File: config.mk
export PLATFORM = ihp-sg13g2
export DESIGN_NAME = tow_match_ctrl
export DESIGN_NICKNAME = d
export VERILOG_FILES = /design/src/rtl/tow_pkg.sv /design/src/rtl/tow_match_ctrl_pace_divider.sv /design/src/rtl/tow_match_ctrl.sv
export SDC_FILE = /design/constraint.sdc
export NUM_CORES = 1
export LEC_CHECK = 0
export BUFFER_PORTS_ARGS = -buffer_cell sg13g2_buf_2
export CAP_MARGIN = 20
export CELL_PAD_IN_SITES_DETAIL_PLACEMENT = 1
export CELL_PAD_IN_SITES_GLOBAL_PLACEMENT = 1
export CORE_MARGIN = 25
export CORE_UTILIZATION = 48
export CTS_BUF_LIST = sg13g2_buf_4 sg13g2_buf_8
export DETAILED_ROUTE_END_ITERATION = 10
export GPL_TIMING_DRIVEN = 0
export PLACE_DENSITY = 0.87
export REMOVE_ABC_BUFFERS = 1
export SLEW_MARGIN = 20
export SYNTH_ARGS = -nofsm -noshare
export SYNTH_HDL_FRONTEND = slang
export SYNTH_SLANG_ARGS = --single-unit
export TNS_END_PERCENT = 50
File: constraint.sdc
create_clock -name clk -period 1.5 [get_ports clk]
set_clock_uncertainty 0.05 [all_clocks]
set_input_delay 0.15 -clock clk [delete_from_list [all_inputs] [get_ports clk]]
set_output_delay 0.15 -clock clk [all_outputs]
set_load 0.02 [all_outputs]
File: src/rtl/tow_pkg.sv
// Shared definitions for the tug-of-war match logic: phase encoding, tally/level
// widths and the pacing-period helper used by the match controller.
package tow_pkg;

   localparam int TALLY_W = 4;
   localparam int LEVEL_W = 3;

   typedef enum logic [2:0] {
      PH_IDLE   = 3'd0,
      PH_ARM    = 3'd1,
      PH_PLAY   = 3'd2,
      PH_RESULT = 3'd3,
      PH_DONE   = 3'd4
   } phase_t;

   function automatic int pace_period(input int base_div, input int step_div,
                                      input logic [LEVEL_W-1:0] lvl);
      return base_div - int'(lvl) * step_div;
   endfunction

endpackage

File: src/rtl/tow_match_ctrl_pace_divider.sv
// Loadable pacing down-counter: reloads to period-1 on load or on reaching zero,
// and flags expiry while the count sits at zero.
module pace_divider #(
   parameter int W = 8
) (
   input  logic         clk,
   input  logic         rst,
   input  logic         load,
   input  logic         en,
   input  logic [W-1:0] period,
   output logic         expire
);

   logic [W-1:0] cnt_q, cnt_d;

   always_comb begin
      cnt_d = cnt_q;
      if (load || (en && cnt_q == '0)) begin
         cnt_d = period - W'(1);
      end else if (en) begin
         cnt_d = cnt_q - W'(1);
      end
   end

   always_ff @(posedge clk or negedge rst) begin
      if (!rst) begin
         cnt_q <= '0;
      end else begin
         cnt_q <= cnt_d;
      end
   end

   assign expire = (cnt_q == '0);

endmodule

File: src/rtl/tow_match_ctrl.sv
// Best-of-N match sequencer and speed-scaled pacing strobe for the tug-of-war game.
// state  | meaning
// IDLE   | waiting for start after reset
// ARM    | lead-in of ARM_TICKS pacing periods before the round
// PLAY   | round live, slowen pulses, waiting for winrnd
// RESULT | post-round hold of RESULT_HOLD cycles
// DONE   | match decided, tallies held until start
module tow_match_ctrl
   import tow_pkg::*;
#(
   parameter int BASE_DIV         = 256,
   parameter int STEP_DIV         = 32,
   parameter int MAX_LEVEL        = 7,
   parameter int ROUNDS_PER_LEVEL = 2,
   parameter int WIN_ROUNDS       = 3,
   parameter int ARM_TICKS        = 4,
   parameter int RESULT_HOLD      = 512
) (
   input  logic               clk,
   input  logic               rst,
   input  logic               start,
   input  logic               winrnd,
   input  logic               right,
   input  logic               tie,
   output logic               slowen,
   output logic [LEVEL_W-1:0] level,
   output logic [TALLY_W-1:0] rounds_r,
   output logic [TALLY_W-1:0] rounds_l,
   output logic [2:0]         phase,
   output logic               match_over,
   output logic               match_winner
);

   localparam int PW = $clog2(BASE_DIV + 1);
   localparam int HW = $clog2(RESULT_HOLD + 1);
   localparam int AW = $clog2(ARM_TICKS + 1);
   localparam int DW = $clog2(ROUNDS_PER_LEVEL + 1);

   if (BASE_DIV - MAX_LEVEL * STEP_DIV < 2) begin : g_bad_div
      $error("tow_match_ctrl: fastest pacing period must be at least 2 cycles");
   end
   if (WIN_ROUNDS < 1 || WIN_ROUNDS > 15) begin : g_bad_win
      $error("tow_match_ctrl: WIN_ROUNDS must be within 1..15");
   end

   phase_t             phase_q, phase_d;
   logic [TALLY_W-1:0] rr_q, rr_d, rl_q, rl_d;
   logic [LEVEL_W-1:0] level_q, level_d;
   logic [DW-1:0]      dec_q, dec_d;
   logic [AW-1:0]      arm_q, arm_d;
   logic [HW-1:0]      hold_q, hold_d;
   logic               winner_q, winner_d;
   logic               div_load, div_en, expire;
   logic [PW-1:0]      period;

   always_comb begin
      phase_d  = phase_q;
      rr_d     = rr_q;
      rl_d     = rl_q;
      level_d  = level_q;
      dec_d    = dec_q;
      arm_d    = arm_q;
      hold_d   = hold_q;
      winner_d = winner_q;
      div_load = 1'b0;
      unique case (phase_q)
         PH_IDLE, PH_DONE: begin
            if (start) begin
               phase_d  = PH_ARM;
               rr_d     = '0;
               rl_d     = '0;
               level_d  = '0;
               dec_d    = '0;
               winner_d = 1'b0;
               arm_d    = AW'(ARM_TICKS - 1);
               div_load = 1'b1;
            end
         end
         PH_ARM: begin
            if (expire) begin
               if (arm_q == '0) begin
                  phase_d  = PH_PLAY;
                  div_load = 1'b1;
               end else begin
                  arm_d = arm_q - AW'(1);
               end
            end
         end
         PH_PLAY: begin
            if (winrnd) begin
               phase_d = PH_RESULT;
               hold_d  = HW'(RESULT_HOLD - 1);
               if (!tie) begin
                  if (right) rr_d = rr_q + TALLY_W'(1);
                  else       rl_d = rl_q + TALLY_W'(1);
                  if (dec_q == DW'(ROUNDS_PER_LEVEL - 1)) begin
                     dec_d = '0;
                     if (level_q != LEVEL_W'(MAX_LEVEL)) level_d = level_q + LEVEL_W'(1);
                  end else begin
                     dec_d = dec_q + DW'(1);
                  end
                  if ((right ? rr_d : rl_d) == TALLY_W'(WIN_ROUNDS)) begin
                     phase_d  = PH_DONE;
                     winner_d = right;
                  end
               end
            end
         end
         PH_RESULT: begin
            if (hold_q == '0) begin
               phase_d  = PH_ARM;
               arm_d    = AW'(ARM_TICKS - 1);
               div_load = 1'b1;
            end else begin
               hold_d = hold_q - HW'(1);
            end
         end
         default: phase_d = PH_IDLE;
      endcase
   end

   // Reloads take the post-update level so a new period applies from ARM entry.
   assign period = PW'(pace_period(BASE_DIV, STEP_DIV, level_d));
   assign div_en = (phase_q == PH_ARM) || (phase_q == PH_PLAY);

   pace_divider #(.W(PW)) u_pace (
      .clk    (clk),
      .rst    (rst),
      .load   (div_load),
      .en     (div_en),
      .period (period),
      .expire (expire)
   );

   always_ff @(posedge clk or negedge rst) begin
      if (!rst) begin
         phase_q  <= PH_IDLE;
         rr_q     <= '0;
         rl_q     <= '0;
         level_q  <= '0;
         dec_q    <= '0;
         arm_q    <= '0;
         hold_q   <= '0;
         winner_q <= 1'b0;
      end else begin
         phase_q  <= phase_d;
         rr_q     <= rr_d;
         rl_q     <= rl_d;
         level_q  <= level_d;
         dec_q    <= dec_d;
         arm_q    <= arm_d;
         hold_q   <= hold_d;
         winner_q <= winner_d;
      end
   end

   assign slowen       = (phase_q == PH_PLAY) && expire;
   assign level        = level_q;
   assign rounds_r     = rr_q;
   assign rounds_l     = rl_q;
   assign phase        = phase_q;
   assign match_over   = (phase_q == PH_DONE);
   assign match_winner = winner_q;

endmodule
File: ihp-sg13g2_excerpts/config.mk
# Some lines of ihp-sg13g2/config.mk
# A value set with ?= is a default, which the design's own settings replace.
export DONT_USE_CELLS += \
sg13g2_lgcp_1 \
sg13g2_sighold \
sg13g2_slgcp_1 \
sg13g2_dfrbp_2
export MIN_ROUTING_LAYER    ?= Metal2
export MAX_ROUTING_LAYER    ?= Metal5
File: ihp-sg13g2_excerpts/tech.lef
# Some lines of ihp-sg13g2/lef/sg13g2_tech.lef
LAYER Metal1
  TYPE ROUTING ;
  DIRECTION HORIZONTAL ;
  PITCH 0.42 ;
  WIDTH 0.16 ;
END Metal1
LAYER Metal2
  TYPE ROUTING ;
  DIRECTION VERTICAL ;
  PITCH 0.48 ;
  WIDTH 0.20 ;
END Metal2
LAYER Metal3
  TYPE ROUTING ;
  DIRECTION HORIZONTAL ;
  PITCH 0.42 ;
  WIDTH 0.20 ;
END Metal3
LAYER Metal4
  TYPE ROUTING ;
  DIRECTION VERTICAL ;
  PITCH 0.48 ;
  WIDTH 0.20 ;
END Metal4
LAYER Metal5
  TYPE ROUTING ;
  DIRECTION HORIZONTAL ;
  PITCH 0.42 ;
  WIDTH 0.20 ;
END Metal5
# Some lines of ihp-sg13g2/lef/sg13g2_stdcell.lef
SITE CoreSite
  CLASS CORE ;
  SIZE 0.48 BY 3.78 ;
END CoreSite
File: ihp-sg13g2_excerpts/setRC.tcl
# Some lines of ihp-sg13g2/setRC.tcl
# kohm/um and pF/um, for estimates until the routed wires are extracted.
set_layer_rc -layer Metal2 -resistance 2.53519E-03 -capacitance 1.69121E-04
set_layer_rc -layer Metal3 -resistance 1.54329E-03 -capacitance 1.82832E-04
set_layer_rc -layer Metal4 -resistance 6.31424E-04 -capacitance 1.66454E-04
set_layer_rc -layer Metal5 -resistance 6.84051E-04 -capacitance 8.57431E-05
set_wire_rc -signal -resistance 2.07259E-03 -capacitance 1.73072E-04
set_wire_rc -clock -resistance 2.48603E-03 -capacitance 1.44812E-04
File: ihp-sg13g2_excerpts/cells.lib
/* An excerpt, not the whole library; the values are those that the flow read. It holds, for a
   selection of cell families, the type with the most instances after synthesis (run 1). Some cells
   of the worst setup path after synthesis (run 1) are included. Delay tables are given for some
   arcs of that path. Where several tables fit an arc's edges, the slowest sets its delay; tables
   that set no delay on this path are left out. Everything else is left out. */
/* ihp-sg13g2/lib/sg13g2_stdcell_typ_1p20V_25C.lib */
library (sg13g2_stdcell_typ_1p20V_25C) {
  delay_model : table_lookup;
  capacitive_load_unit (1,pf);
  leakage_power_unit : "1pW";
  time_unit : "1ns";
  voltage_unit : "1V";
  input_threshold_pct_fall : 50;
  input_threshold_pct_rise : 50;
  nom_temperature : 25;
  nom_voltage : 1.2;
  output_threshold_pct_fall : 50;
  output_threshold_pct_rise : 50;
  slew_lower_threshold_pct_fall : 20;
  slew_lower_threshold_pct_rise : 20;
  slew_upper_threshold_pct_fall : 80;
  slew_upper_threshold_pct_rise : 80;
  operating_conditions (sg13g2_stdcell_typ_1p20V_25C) {
    process : 1;
    temperature : 25;
    voltage : 1.2;
  }
  lu_table_template (TIMING_DELAY_7x7ds1) {
    variable_1 : input_net_transition;
    variable_2 : total_output_net_capacitance;
  }
  cell (sg13g2_a21oi_1) {
    area : 9.072;
    cell_leakage_power : 114.477;
    pin (Y) {
      direction : "output";
      function : "!((A1*A2)+B1)";
    }
    pin (A1) {
      direction : "input";
      capacitance : 0.00301392;
    }
    pin (A2) {
      direction : "input";
      capacitance : 0.00304949;
    }
    pin (B1) {
      direction : "input";
      capacitance : 0.00287829;
    }
  }
  cell (sg13g2_buf_4) {
    area : 14.5152;
    pin (X) {
      direction : "output";
      function : "A";
      timing () {
        related_pin : "A";
        timing_sense : positive_unate;
        timing_type : combinational;
        cell_rise (TIMING_DELAY_7x7ds1) {
          index_1 ("0.0186, 0.0966, 0.174, 0.3294, 0.6408, 1.263, 2.5074");
          index_2 ("0.001, 0.0936, 0.156, 0.2592, 0.432, 0.72, 1.2");
          values ( \
            "0.0708627, 0.146472, 0.190494, 0.262318, 0.382614, 0.582578, 0.915767", \
            "0.112562, 0.189354, 0.233147, 0.305124, 0.425221, 0.625319, 0.958699", \
            "0.142069, 0.221334, 0.264958, 0.336668, 0.456993, 0.657009, 0.989728", \
            "0.186016, 0.270647, 0.313167, 0.384914, 0.504516, 0.704125, 1.03711", \
            "0.250398, 0.343617, 0.387176, 0.458528, 0.576566, 0.774763, 1.10751", \
            "0.343592, 0.452729, 0.497676, 0.567669, 0.685707, 0.882699, 1.21466", \
            "0.476174, 0.609273, 0.659483, 0.731131, 0.84833, 1.04444, 1.3752" \
          );
        }
      }
    }
    pin (A) {
      direction : "input";
      capacitance : 0.00370215;
    }
  }
  cell (sg13g2_dfrbpq_1) {
    area : 48.9888;
    cell_leakage_power : 510.516;
    pin (Q) {
      direction : "output";
      function : "IQ";
    }
    pin (CLK) {
      direction : "input";
      capacitance : 0.00276968;
    }
    pin (D) {
      direction : "input";
      capacitance : 0.00141962;
    }
    pin (RESET_B) {
      direction : "input";
      capacitance : 0.00508666;
    }
    ff (IQ,IQN) {
      clear : "RESET_B'";
      clocked_on : "CLK";
      next_state : "D";
    }
  }
  cell (sg13g2_mux2_1) {
    area : 18.144;
    pin (X) {
      direction : "output";
      function : "(!S*A0)+(S*A1)";
      timing () {
        related_pin : "S";
        timing_sense : negative_unate;
        timing_type : combinational;
        when : "(A0 * !A1)";
        cell_fall (TIMING_DELAY_7x7ds1) {
          index_1 ("0.0186, 0.0966, 0.174, 0.3294, 0.6408, 1.263, 2.5074");
          index_2 ("0.001, 0.0234, 0.039, 0.0648, 0.108, 0.18, 0.3");
          values ( \
            "0.138607, 0.204684, 0.240811, 0.299048, 0.395457, 0.555442, 0.821987", \
            "0.171992, 0.237997, 0.274246, 0.332492, 0.428918, 0.58914, 0.855724", \
            "0.193266, 0.259153, 0.295551, 0.353757, 0.450214, 0.610351, 0.876965", \
            "0.223782, 0.289763, 0.326061, 0.384371, 0.480781, 0.640974, 0.90745", \
            "0.268417, 0.334422, 0.370815, 0.429111, 0.525507, 0.685743, 0.952196", \
            "0.330238, 0.396961, 0.433315, 0.491585, 0.588106, 0.748273, 1.01484", \
            "0.412935, 0.481315, 0.517845, 0.576458, 0.672935, 0.833431, 1.0999" \
          );
        }
      }
    }
    pin (A0) {
      direction : "input";
      capacitance : 0.00278055;
    }
    pin (A1) {
      direction : "input";
      capacitance : 0.00288461;
    }
    pin (S) {
      direction : "input";
      capacitance : 0.00505031;
    }
  }
  cell (sg13g2_nand2_1) {
    area : 7.2576;
    cell_leakage_power : 81.2456;
    pin (Y) {
      direction : "output";
      function : "!(A*B)";
    }
    pin (A) {
      direction : "input";
      capacitance : 0.00288593;
    }
    pin (B) {
      direction : "input";
      capacitance : 0.00297812;
    }
  }
  cell (sg13g2_nor2_1) {
    area : 7.2576;
    cell_leakage_power : 82.9235;
    pin (Y) {
      direction : "output";
      function : "!(A+B)";
    }
    pin (A) {
      direction : "input";
      capacitance : 0.00304068;
    }
    pin (B) {
      direction : "input";
      capacitance : 0.00291906;
    }
  }
  cell (sg13g2_o21ai_1) {
    area : 9.072;
    cell_leakage_power : 126.64;
    pin (Y) {
      direction : "output";
      function : "!((A1+A2)*B1)";
    }
    pin (A1) {
      direction : "input";
      capacitance : 0.00337155;
    }
    pin (A2) {
      direction : "input";
      capacitance : 0.0033406;
    }
    pin (B1) {
      direction : "input";
      capacitance : 0.00320963;
    }
  }
}
Use of the excerpt's cells after synthesis (run 1)
{"cell_type": "dfrbpq_1", "count": 39, "area_um2": 1910.6}
{"cell_type": "o21ai_1", "count": 30, "area_um2": 272.2}
{"cell_type": "nand2_1", "count": 30, "area_um2": 217.7}
{"cell_type": "nor2_1", "count": 17, "area_um2": 123.4}
{"cell_type": "a21oi_1", "count": 16, "area_um2": 145.2}
{"cell_type": "mux2_1", "count": 8, "area_um2": 145.2}
{"cell_type": "buf_4", "count": 1, "area_um2": 14.5}
{"cell_type": "types not in the excerpt (26)", "count": 107, "area_um2": 1104.7}
{"cell_type": "all cells", "count": 248, "area_um2": 3933.4}

Cell delays on the worst setup path before layout (run 1)
OpenSTA, ideal clock, no wires.
{"block": "synth_launch", "path_type": "reg-to-reg", "launch_clock_arrival_ns": 0.0000}
{"cell_type": "dfrbpq_1", "arc": "CLK->Q", "edges": "rise->rise", "input_transition_ns": 0.0000, "fanout": 2, "load_pF": 0.0239, "arc_delay_ns": 0.2137, "t_out_ns": 0.2137}
{"cell_type": "buf_4", "arc": "A->X", "edges": "rise->rise", "input_transition_ns": 0.1050, "fanout": 9, "load_pF": 0.0314, "arc_delay_ns": 0.1410, "t_out_ns": 0.3548}
{"cell_type": "nand2b_2", "arc": "B->Y", "edges": "rise->fall", "input_transition_ns": 0.0508, "fanout": 6, "load_pF": 0.0211, "arc_delay_ns": 0.0844, "t_out_ns": 0.4391}
{"cell_type": "nor4_1", "arc": "C->Y", "edges": "fall->rise", "input_transition_ns": 0.0784, "fanout": 2, "load_pF": 0.0082, "arc_delay_ns": 0.2022, "t_out_ns": 0.6413}
{"cell_type": "mux2_1", "arc": "S->X", "edges": "rise->fall", "input_transition_ns": 0.2004, "fanout": 2, "load_pF": 0.0055, "arc_delay_ns": 0.2118, "t_out_ns": 0.8531}
{"cell_type": "a22oi_1", "arc": "A2->Y", "edges": "fall->rise", "input_transition_ns": 0.0440, "fanout": 1, "load_pF": 0.0027, "arc_delay_ns": 0.0812, "t_out_ns": 0.9343}
{"cell_type": "a21o_1", "arc": "B1->X", "edges": "rise->rise", "input_transition_ns": 0.0702, "fanout": 1, "load_pF": 0.0014, "arc_delay_ns": 0.0767, "t_out_ns": 1.0109}
{"block": "synth_path_end", "arrival_time_ns": 1.0109, "t_required_ns": 1.3326, "path_slack_ns": 0.3217}

==> flow_summary.ini, run 1 <==
[synth]
synth_cells = 248
ys.warnings.count = 1
avgSynthCellArea_um2 = 15.86
synth.ff_latch_count = 39
ys.flop_type = dfrbpq_1
ys_seq_area_share_pct = 48.57
ys_types = 33
syn_area_mm2 = 0.003934

[detailed_routing]
drt_iter0_markers = 124
drt-vias-per-instance = 6.593
wire_per_inst_um = 27.56
via_count = 1945
ant_nets = 0
drt_wl_total_mm = 8.129
drtPass1Iterations = 4
remaining_drc_errors = 0

[final_layout]
layout_commonest_cell = dfrbpq_1
layout_common_cells = 39 x dfrbpq_1, 30 x o21ai_1, 29 x nand2_1
fin_nets = 302
syn_to_final_growth_pct = 11.16
stdcell_area_mm2 = 0.004373
antenna_cells = 0
postLayoutCoreUtil_pct = 56.03
layout-drive-gt1-share_pct = 15.25

[placement]
gp_congestion = 0.4818
detailed_place_hpwl_mm = 6.007
place_area_mm2 = 0.004180
io_buffers = 22

[clocking]
root_buffer = buf_4
clk_path_buf_depth = 2
clock_latency_ps = 230
cts_tree = built
clkTransAtPathRegs_ps = 50
cts_num_sinks = 39
holdBufCountCts = 0
htree_levels = 3
cts_buffers = 9

[grt]
grt_usage_pct = 5.838
grt_pass1_wl_mm = 12.81
grt_max_degree = 9
grt_overflow = 0
antenna_found_initial = 0
grt_pass1_vias = 2025

[timing]
layout_worst_path_cycle_share_pct = 95.35
tightest_slew_ps = 294.4
layout_min_cycle_time_ps = 1430
maxSlewViolCount = 0
drv_fanout = 0
finalSetupViolCount = 0
slew_headroom_pct = 88.26
finalHoldViolations = 0
fmax_ghz = 0.6992

[floorplan]
core_mm2 = 0.007804
fp.dieW_um = 140.5
nWellTaps = 0
start_util_pct = 50.41
fp.dieH_um = 140.5
die-area_mm2 = 0.01975
fp-row-count = 23
ios = 23

[power]
power_density_mw_per_mm2 = 741.0
ir_drop_mv = 6.165
p_leak_nw = 201.4

[run_status]
outcome = finished, final reports clean

[min_path]
hp-class = input port to flip-flop

[critical_path]
cp_max_fo = 8
startpoint_type = flip-flop
required_ps = 1570
reg2reg_slack_ps = 70
path_class = flip-flop to flip-flop
crit_path_end_kind = flip-flop
critPathArrivalTime_ps = 1500

[flow_run]
max-cap-violations = 0
-- flip-flops by register name, indices dropped and copies added, names as in the netlist --
name,count
match_winner,1
level,3
hold_q,10
phase,3
rounds_r,4
rounds_l,4
u_pace.cnt_q,9
arm_q,3
dec_q,2
-- repair_timing --
item                                    4_1_cts  5_1_grt
resized for setup                             0        5
endpoints found under the setup margin        1       22
pin swaps                                     0        1
setup buffers                                 1        4
-- layer usage --
metal / wire length, um / GRT usage (%) / share of wire, %
Metal2: 4387 / 14.78 / 54
Metal3: 3576 / 9.106 / 44
Metal4: 165 / 0.1412 / 2.0
Metal5: 0 / 0 / 0
-- path summary, 6_finish.rpt --
kind,from,end,cells past startpoint
setup / recovery,phase[0]$_DFFE_PN0P_,u_pace.cnt_q[6]$_DFFE_PN0P_,6
max in group asynchronous,rst,level[2]$_DFF_PN0_,4
hold reg to reg,arm_q[2]$_DFFE_PN0P_,arm_q[2]$_DFFE_PN0P_,2
min in group asynchronous,rst,phase[1]$_DFFE_PN0P_,2
setup reg to reg,phase[0]$_DFFE_PN0P_,u_pace.cnt_q[6]$_DFFE_PN0P_,6
hold / removal,start,phase[2]$_DFFE_PN0P_,2
-- stage by stage --
| stage | instances | power (mW) | hold WS (ps) | TNS [ps] | setup WS (ps) |
|---|---|---|---|---|---|
| finish | 295 | 3.240 | 60.07 | 0 | 69.77 |
| CTS | 291 | 3.233 | 44.84 | 0 | 46.05 |
| detailed placement | 280 | 2.767 | 212.3 | -48.33 | -48.33 |
| floorplan | 243 | 2.494 | 181.7 | 0 | 301.8 |
| global placement | 265 | 2.699 | 210.8 | 0 | 42.68 |
| global route | 295 | 3.423 | 29.14 | -25.10 | -25.10 |
-- critical path, stage by stage, from the launching register on --
cell and delay [ps]:
dfrbpq_1 200, buf_1 200, xor2_1 200, nand2b_2 170, nor3_1 190, mux2_1 200
a21o_1 110
-- synth_stat cells, types with 3 or more instances --
cell type	number	area [um2]
xnor2_1	3	43.55
or2_1	4	36.29
o21ai_1	30	272.2
nor3_2	3	48.99
and2_1	7	63.50
nand3b_1	8	101.6
a21o_1	3	38.10
nor2_1	17	123.4
a22oi_1	6	65.09
dfrbpq_1	39	1911
inv_1	9	48.99
nor3_1	11	99.79
nand3_1	10	90.72
nand2_1	30	217.7
nor2b_1	9	81.65
nand2b_1	12	108.9
a21oi_1	16	145.2
nor4_1	4	43.55
mux2_1	8	145.2
-- report_power, final --
part,internal (mW),total (mW),switching [mW]
logic,0.337,0.810,0.473
clock network,0.222,0.465,0.243
registers,1.79,1.96,0.180
total,2.34,3.24,0.895
-- layout make-up --
cell class | instances | area [um2]
Clock buffer | 9 | 130.6
Fill cell | 550 | 3431
Clock inverter | 1 | 5.443
Multi-Input combinational cell | 195 | 1927
Inverter | 9 | 48.99
Sequential cell | 39 | 1911
Timing Repair Buffer | 42 | 350.2
-- cells by family after synthesis --
group                  Yosys count  share of synthesized area (%)
XOR/XNOR                         4                          1.476
AO/OA/AOI/OAI                   56                          13.60
multiplexers                     8                          3.690
buffers and inverters           14                          2.814
AND/OR/NAND/NOR                127                          29.84
flip-flops                      39                          48.57
No activity file was read; power rests on OpenSTA's default activity.
==> inputs of run 2 (changes only) <==
--- a/config.mk
+++ b/config.mk
@@ -15,7 +15,6 @@
 export DETAILED_ROUTE_END_ITERATION = 10
 export GPL_TIMING_DRIVEN = 0
 export PLACE_DENSITY = 0.87
-export REMOVE_ABC_BUFFERS = 1
 export SLEW_MARGIN = 20
 export SYNTH_ARGS = -nofsm -noshare
 export SYNTH_HDL_FRONTEND = slang
==> run 2 against run 1 <==
Combinational power rose by 6.4%; final cell count up 0.34%; via count decreased by 2.0%; utilization grew 0.56 points; non-clock buffer count is 1 higher; die area unchanged; sequential share of layout area is 0.43 points lower; largest cell class unchanged.
==> flow_summary.ini, run 2 (synthesis results as in run 1) <==
[clocking]
cts_buffers = 9
clock_latency_ps = 230
root_buffer = buf_4
cts_tree = built
cts_num_sinks = 39
holdBufCountCts = 0
clk_path_buf_depth = 2
htree_levels = 3
clkTransAtPathRegs_ps = 50

[critical_path]
cp.buffers_inverters = 0
path_class = flip-flop to flip-flop
cpMaxStageDelayCell = nand3_1
startpoint = hold_q[6]$_DFFE_PN0P_
r2r-start = hold_q[6]$_DFFE_PN0P_
crit_chain = nor4_1 > nand3_1 > a22oi_1 > mux2_1
rr_worst_depth = 4
cp_top_family = simple AND/OR/NAND/NOR gates
critPathArrivalTime_ps = 1470
r2r-end = arm_q[0]$_DFFE_PN0P_
reg2reg_slack_ps = 100
critical_path_depth = 4
crit_path_end = arm_q[0]$_DFFE_PN0P_
critPathMaxStageDelay_ps = 310
cp_max_fo = 6
required_ps = 1560
crit_path_end_kind = flip-flop
startpoint_type = flip-flop

[final_layout]
fin_nets = 303
largest_registers = hold_q (10), u_pace.cnt_q (9)
stdcell_area_mm2 = 0.004416
largest_reg_flops = 10
layout_common_cells = 39 x dfrbpq_1, 30 x o21ai_1, 29 x nand2_1
syn_to_final_growth_pct = 12.27
antenna_cells = 0
layout-drive-gt1-share_pct = 17.23
largest-register = hold_q
postLayoutCoreUtil_pct = 56.59
layout_commonest_cell = dfrbpq_1

[timing]
layout_worst_path_cycle_share_pct = 93.66
drv_fanout = 0
maxSlewViolCount = 0
tightest_slew_ps = 276.5
finalSetupViolCount = 0
slew_headroom_pct = 88.97
fin_ws_ps = 95.12
finalHoldViolations = 0
layout_min_cycle_time_ps = 1405
fmax_ghz = 0.7118

[floorplan]
fp.dieW_um = 140.5
ios = 23
nWellTaps = 0
fp-row-count = 23
start_util_pct = 50.41
core_mm2 = 0.007804
die-area_mm2 = 0.01975
fp.dieH_um = 140.5

[flow_run]
max-cap-violations = 0

[placement]
gp_congestion = 0.4749
io_buffers = 21
place_area_mm2 = 0.004226
detailed_place_hpwl_mm = 6.130
dp_slack_ps = -34.34

[detailed_routing]
drtPass1Iterations = 4
drt_wl_total_mm = 7.982
drt_iter0_markers = 144
wire_per_inst_um = 26.97
via_count = 1907
ant_nets = 0
drt-vias-per-instance = 6.443
remaining_drc_errors = 0

[min_path]
hp-class = input port to flip-flop

[run_status]
outcome = finished, final reports clean

[grt]
grt_max_degree = 9
grt_overflow = 0
antenna_found_initial = 0
grt_pass1_vias = 2006
grt_usage_pct = 5.787
grt_pass1_wl_mm = 12.84

[power]
power_density_mw_per_mm2 = 743.3
ir_drop_mv = 3.425
p_leak_nw = 203.3
power_mw = 3.283

[synth]
synthesis.nets = 254
[run 2: cell count changes in the layout (fill, tap and decap cells not counted), sizes merged]
cell / before / now
buf: 51 / 52
[run 2: worst register-to-register path, stage delays in order (launching register included)]
cell	delay [ps]
dfrbpq_1	220
nor4_1	270
nand3_1	310
a22oi_1	250
mux2_1	200
[run 2: through the flow]
step	hold slack, ps	setup TNS (ps)	cells
after floorplan	181.5	0	248
after global placement	208.8	0	269
after detailed placement	230.3	-34.34	283
after CTS	25.04	0	294
after global routing	20.76	-17.23	296
final	35.19	0	296
[run 2: how the worst min path moves through the flow]
stage | start | endpoint | slack, ps | depth (start not counted)
final | start | phase[2]$_DFFE_PN0P_ | 40 | 2
after detailed placement | arm_q[2]$_DFFE_PN0P_ | arm_q[2]$_DFFE_PN0P_ | 230 | 2
after global placement | arm_q[2]$_DFFE_PN0P_ | arm_q[2]$_DFFE_PN0P_ | 210 | 2
after global routing | start | phase[2]$_DFFE_PN0P_ | 20 | 2
after CTS | start | phase[2]$_DFFE_PN0P_ | 30 | 2
after floorplan | start | phase[2]$_DFFE_PN0P_ | 180 | 1
[run 2: routing by layer]
metal	wire length [um]	global-route usage, %
Metal2	4421	14.69
Metal3	3460	9.106
Metal4	100	0
Metal5	0	0
[run 2: report_power, final]
group	total [mW]	switching [mW]	internal [mW]
logic	0.862	0.490	0.372
clock network	0.455	0.233	0.222
registers	1.97	0.180	1.79
[run 2: layout make-up]
class | count | area (um2)
clock buffer | 9 | 130.6
multi-input combinational | 195 | 1936
inverter | 9 | 48.99
fill | 537 | 3387
sequential | 39 | 1911
timing repair buffer | 38 | 321.1
clock inverter | 1 | 5.443
buffer | 5 | 63.50
[run 2: what timing repair did]
item / CTS / global route
resized for setup: 2 / 7
pin swaps: 0 / 1
endpoints found under the hold margin: 0 / 0
setup buffers: 1 / 2
setup endpoints to repair: 4 / 27
==> inputs of run 3 (changes only) <==
==> constraint.sdc (replaced) <==
create_clock -name clk -period 1.6 [get_ports clk]
set_clock_uncertainty 0.05 [all_clocks]
set_input_delay 0.16 -clock clk [delete_from_list [all_inputs] [get_ports clk]]
set_output_delay 0.16 -clock clk [all_outputs]
set_load 0.02 [all_outputs]
==> run 3 against run 2 <==
Clock-buffer cell count stayed put; die area stayed put; hold slack better by 6.0 ps; maximum frequency is 0.81% lower; highest routed layer unchanged; global-route usage hardly changed; combinational power is 7.3% lower; non-clock buffer count is 1 lower; largest cell class unchanged; clock power is 5.9% lower; routed wire length is 0.36% lower; sequential cell count stayed put; critical path depth is 4 higher; via count is 0.63% lower.
==> flow_summary.ini, run 3 (synthesis results as in run 1) <==
[run_status]
outcome = finished, final reports clean

[timing]
finalSetupViolCount = 0
rsz0062_at_grt = false
layout_worst_path_cycle_share_pct = 88.52
drv_fanout = 0
layout_min_cycle_time_ps = 1416
tns_ps = 0
slew_headroom_pct = 89.22
fin_ws_ps = 183.6
finalHoldViolations = 0
maxSlewViolCount = 0
tightest_slew_ps = 270.3
fmax_ghz = 0.7060

[critical_path]
critPathMaxStageDelay_ps = 220
cpMaxStageDelayCell = dfrbpq_1
crit_path_end = arm_q[0]$_DFFE_PN0P_
critical_path_depth = 8
cp.buffers_inverters = 4
reg2reg_slack_ps = 180
rr_worst_depth = 8
r2r-end = arm_q[0]$_DFFE_PN0P_
path_class = flip-flop to flip-flop
crit_path_end_kind = flip-flop
critPathArrivalTime_ps = 1480
cp_top_family = buffers and inverters
r2r-start = phase[0]$_DFFE_PN0P_
cp_max_fo = 8
startpoint_type = flip-flop
required_ps = 1660
startpoint = phase[0]$_DFFE_PN0P_
crit_chain = buf_8 > buf_2 > inv_1 > nor2_2 > buf_1 > nor2_1 > a22oi_1 > mux2_1

[floorplan]
core_mm2 = 0.007804
die-area_mm2 = 0.01975
nWellTaps = 0
start_util_pct = 50.41
fp-row-count = 23
fp.dieH_um = 140.5
ios = 23
fp.dieW_um = 140.5

[clocking]
cts_tree = built
holdBufCountCts = 0
clkTransAtPathRegs_ps = 50
cts_num_sinks = 39
root_buffer = buf_4
cts_buffers = 9
htree_levels = 3
clock_latency_ps = 240
clk_path_buf_depth = 2

[detailed_routing]
wire_per_inst_um = 26.96
drt_wl_total_mm = 7.953
drt_iter0_markers = 124
remaining_drc_errors = 0
drtPass1Iterations = 4
dr_wl_metal4_um = 89
drt-vias-per-instance = 6.424
ant_nets = 0
wl_metal2_mm = 4.437
via_count = 1895
wl_metal3_mm = 3.426

[placement]
gp_congestion = 0.4749
detailed_place_hpwl_mm = 6.130
dp_slack_ps = 65.66
place_area_mm2 = 0.004226
io_buffers = 21

[final_layout]
layout_commonest_cell = dfrbpq_1
postLayoutCoreUtil_pct = 56.36
syn_to_final_growth_pct = 11.81
fin_nets = 302
layout-drive-gt1-share_pct = 15.93
stdcell_area_mm2 = 0.004398
largest-register = hold_q
largest_registers = hold_q (10), u_pace.cnt_q (9)
largest_reg_flops = 10
antenna_cells = 0
layout_common_cells = 39 x dfrbpq_1, 30 x nand2_1, 30 x o21ai_1

[power]
power_density_mw_per_mm2 = 698.0
p_leak_nw = 204.5
ir_drop_mv = 3.652

[min_path]
hp-class = input port to flip-flop

[grt]
grt_pass1_vias = 1999
antenna_found_initial = 0
grt_pass1_wl_mm = 12.78
grt_usage_pct = 5.766
grt_max_degree = 9
grt_overflow = 0

[flow_run]
max-cap-violations = 0

[synth]
synthesis.nets = 254
run 3: changes by cell type in the layout (fill, tap and decap cells not counted):
cell	previous run	this run
nand2b_2	2	3
nand2b_1	12	11
buf_1	14	15
a21oi_1	15	16
nor2_1	16	17
buf_2	27	25
nand2_2	1	0
nand2_1	29	30
a21oi_2	1	0
nor2_2	3	2
run 3: worst min path at each step:
| stage | cells after the start | start | endpoint | slack (ps) |
|---|---|---|---|---|
| 5_1_grt | 2 | start | phase[2]$_DFFE_PN0P_ | 30 |
| 3_5_place_dp | 2 | arm_q[2]$_DFFE_PN0P_ | arm_q[2]$_DFFE_PN0P_ | 230 |
| 2_1_floorplan | 1 | start | phase[2]$_DFFE_PN0P_ | 190 |
| 4_1_cts | 2 | start | phase[2]$_DFFE_PN0P_ | 40 |
| 6_report | 2 | start | phase[2]$_DFFE_PN0P_ | 40 |
| 3_3_place_gp | 2 | arm_q[2]$_DFFE_PN0P_ | arm_q[2]$_DFFE_PN0P_ | 210 |
run 3: power breakdown:
part / internal [mW] / total (mW) / switching, mW
combinational: 0.346 / 0.799 / 0.453
clock: 0.208 / 0.428 / 0.220
sequential: 1.67 / 1.84 / 0.169
total: 2.23 / 3.07 / 0.842
run 3: layout make-up:
| class | count | area (um2) |
|---|---|---|
| Buffer | 5 | 61.69 |
| Timing Repair Buffer | 37 | 312.1 |
| Inverter | 9 | 48.99 |
| Clock inverter | 1 | 5.443 |
| Fill cell | 538 | 3406 |
| Sequential cell | 39 | 1911 |
| Multi-Input combinational cell | 195 | 1929 |
| Clock buffer | 9 | 130.6 |
run 3: worst register-to-register path, stage delays in order, from the launching register on:
cell and delay [ps]:
dfrbpq_1 220, buf_8 90, buf_2 120, inv_1 110, nor2_2 100, buf_1 180
nor2_1 60, a22oi_1 170, mux2_1 200
run 3: layer usage:
metal / part of all wire, % / up-vias / GRT usage, %
Metal5: 0 / - / 0
Metal4: 1.1 / 0 / 0
Metal2: 56 / 891 / 14.64
Metal1: - / 991 / -
Metal3: 43 / 13 / 9.070
run 3: stage by stage:
step           hold slack, ps  instances  power (mW)
3_3_place_gp            208.8        269       2.568
2_1_floorplan           191.5        248       2.376
5_1_grt                 30.76        295       3.239
4_1_cts                 35.04        293       3.070
6_report                41.21        295       3.070
3_5_place_dp            230.3        283       2.643
run 3: what timing repair did:
| action | 4_1_cts | 5_1_grt |
|---|---|---|
| endpoints found under the setup margin | 0 | 6 |
| setup buffers | 0 | 2 |
| gates resized for setup | 0 | 5 |
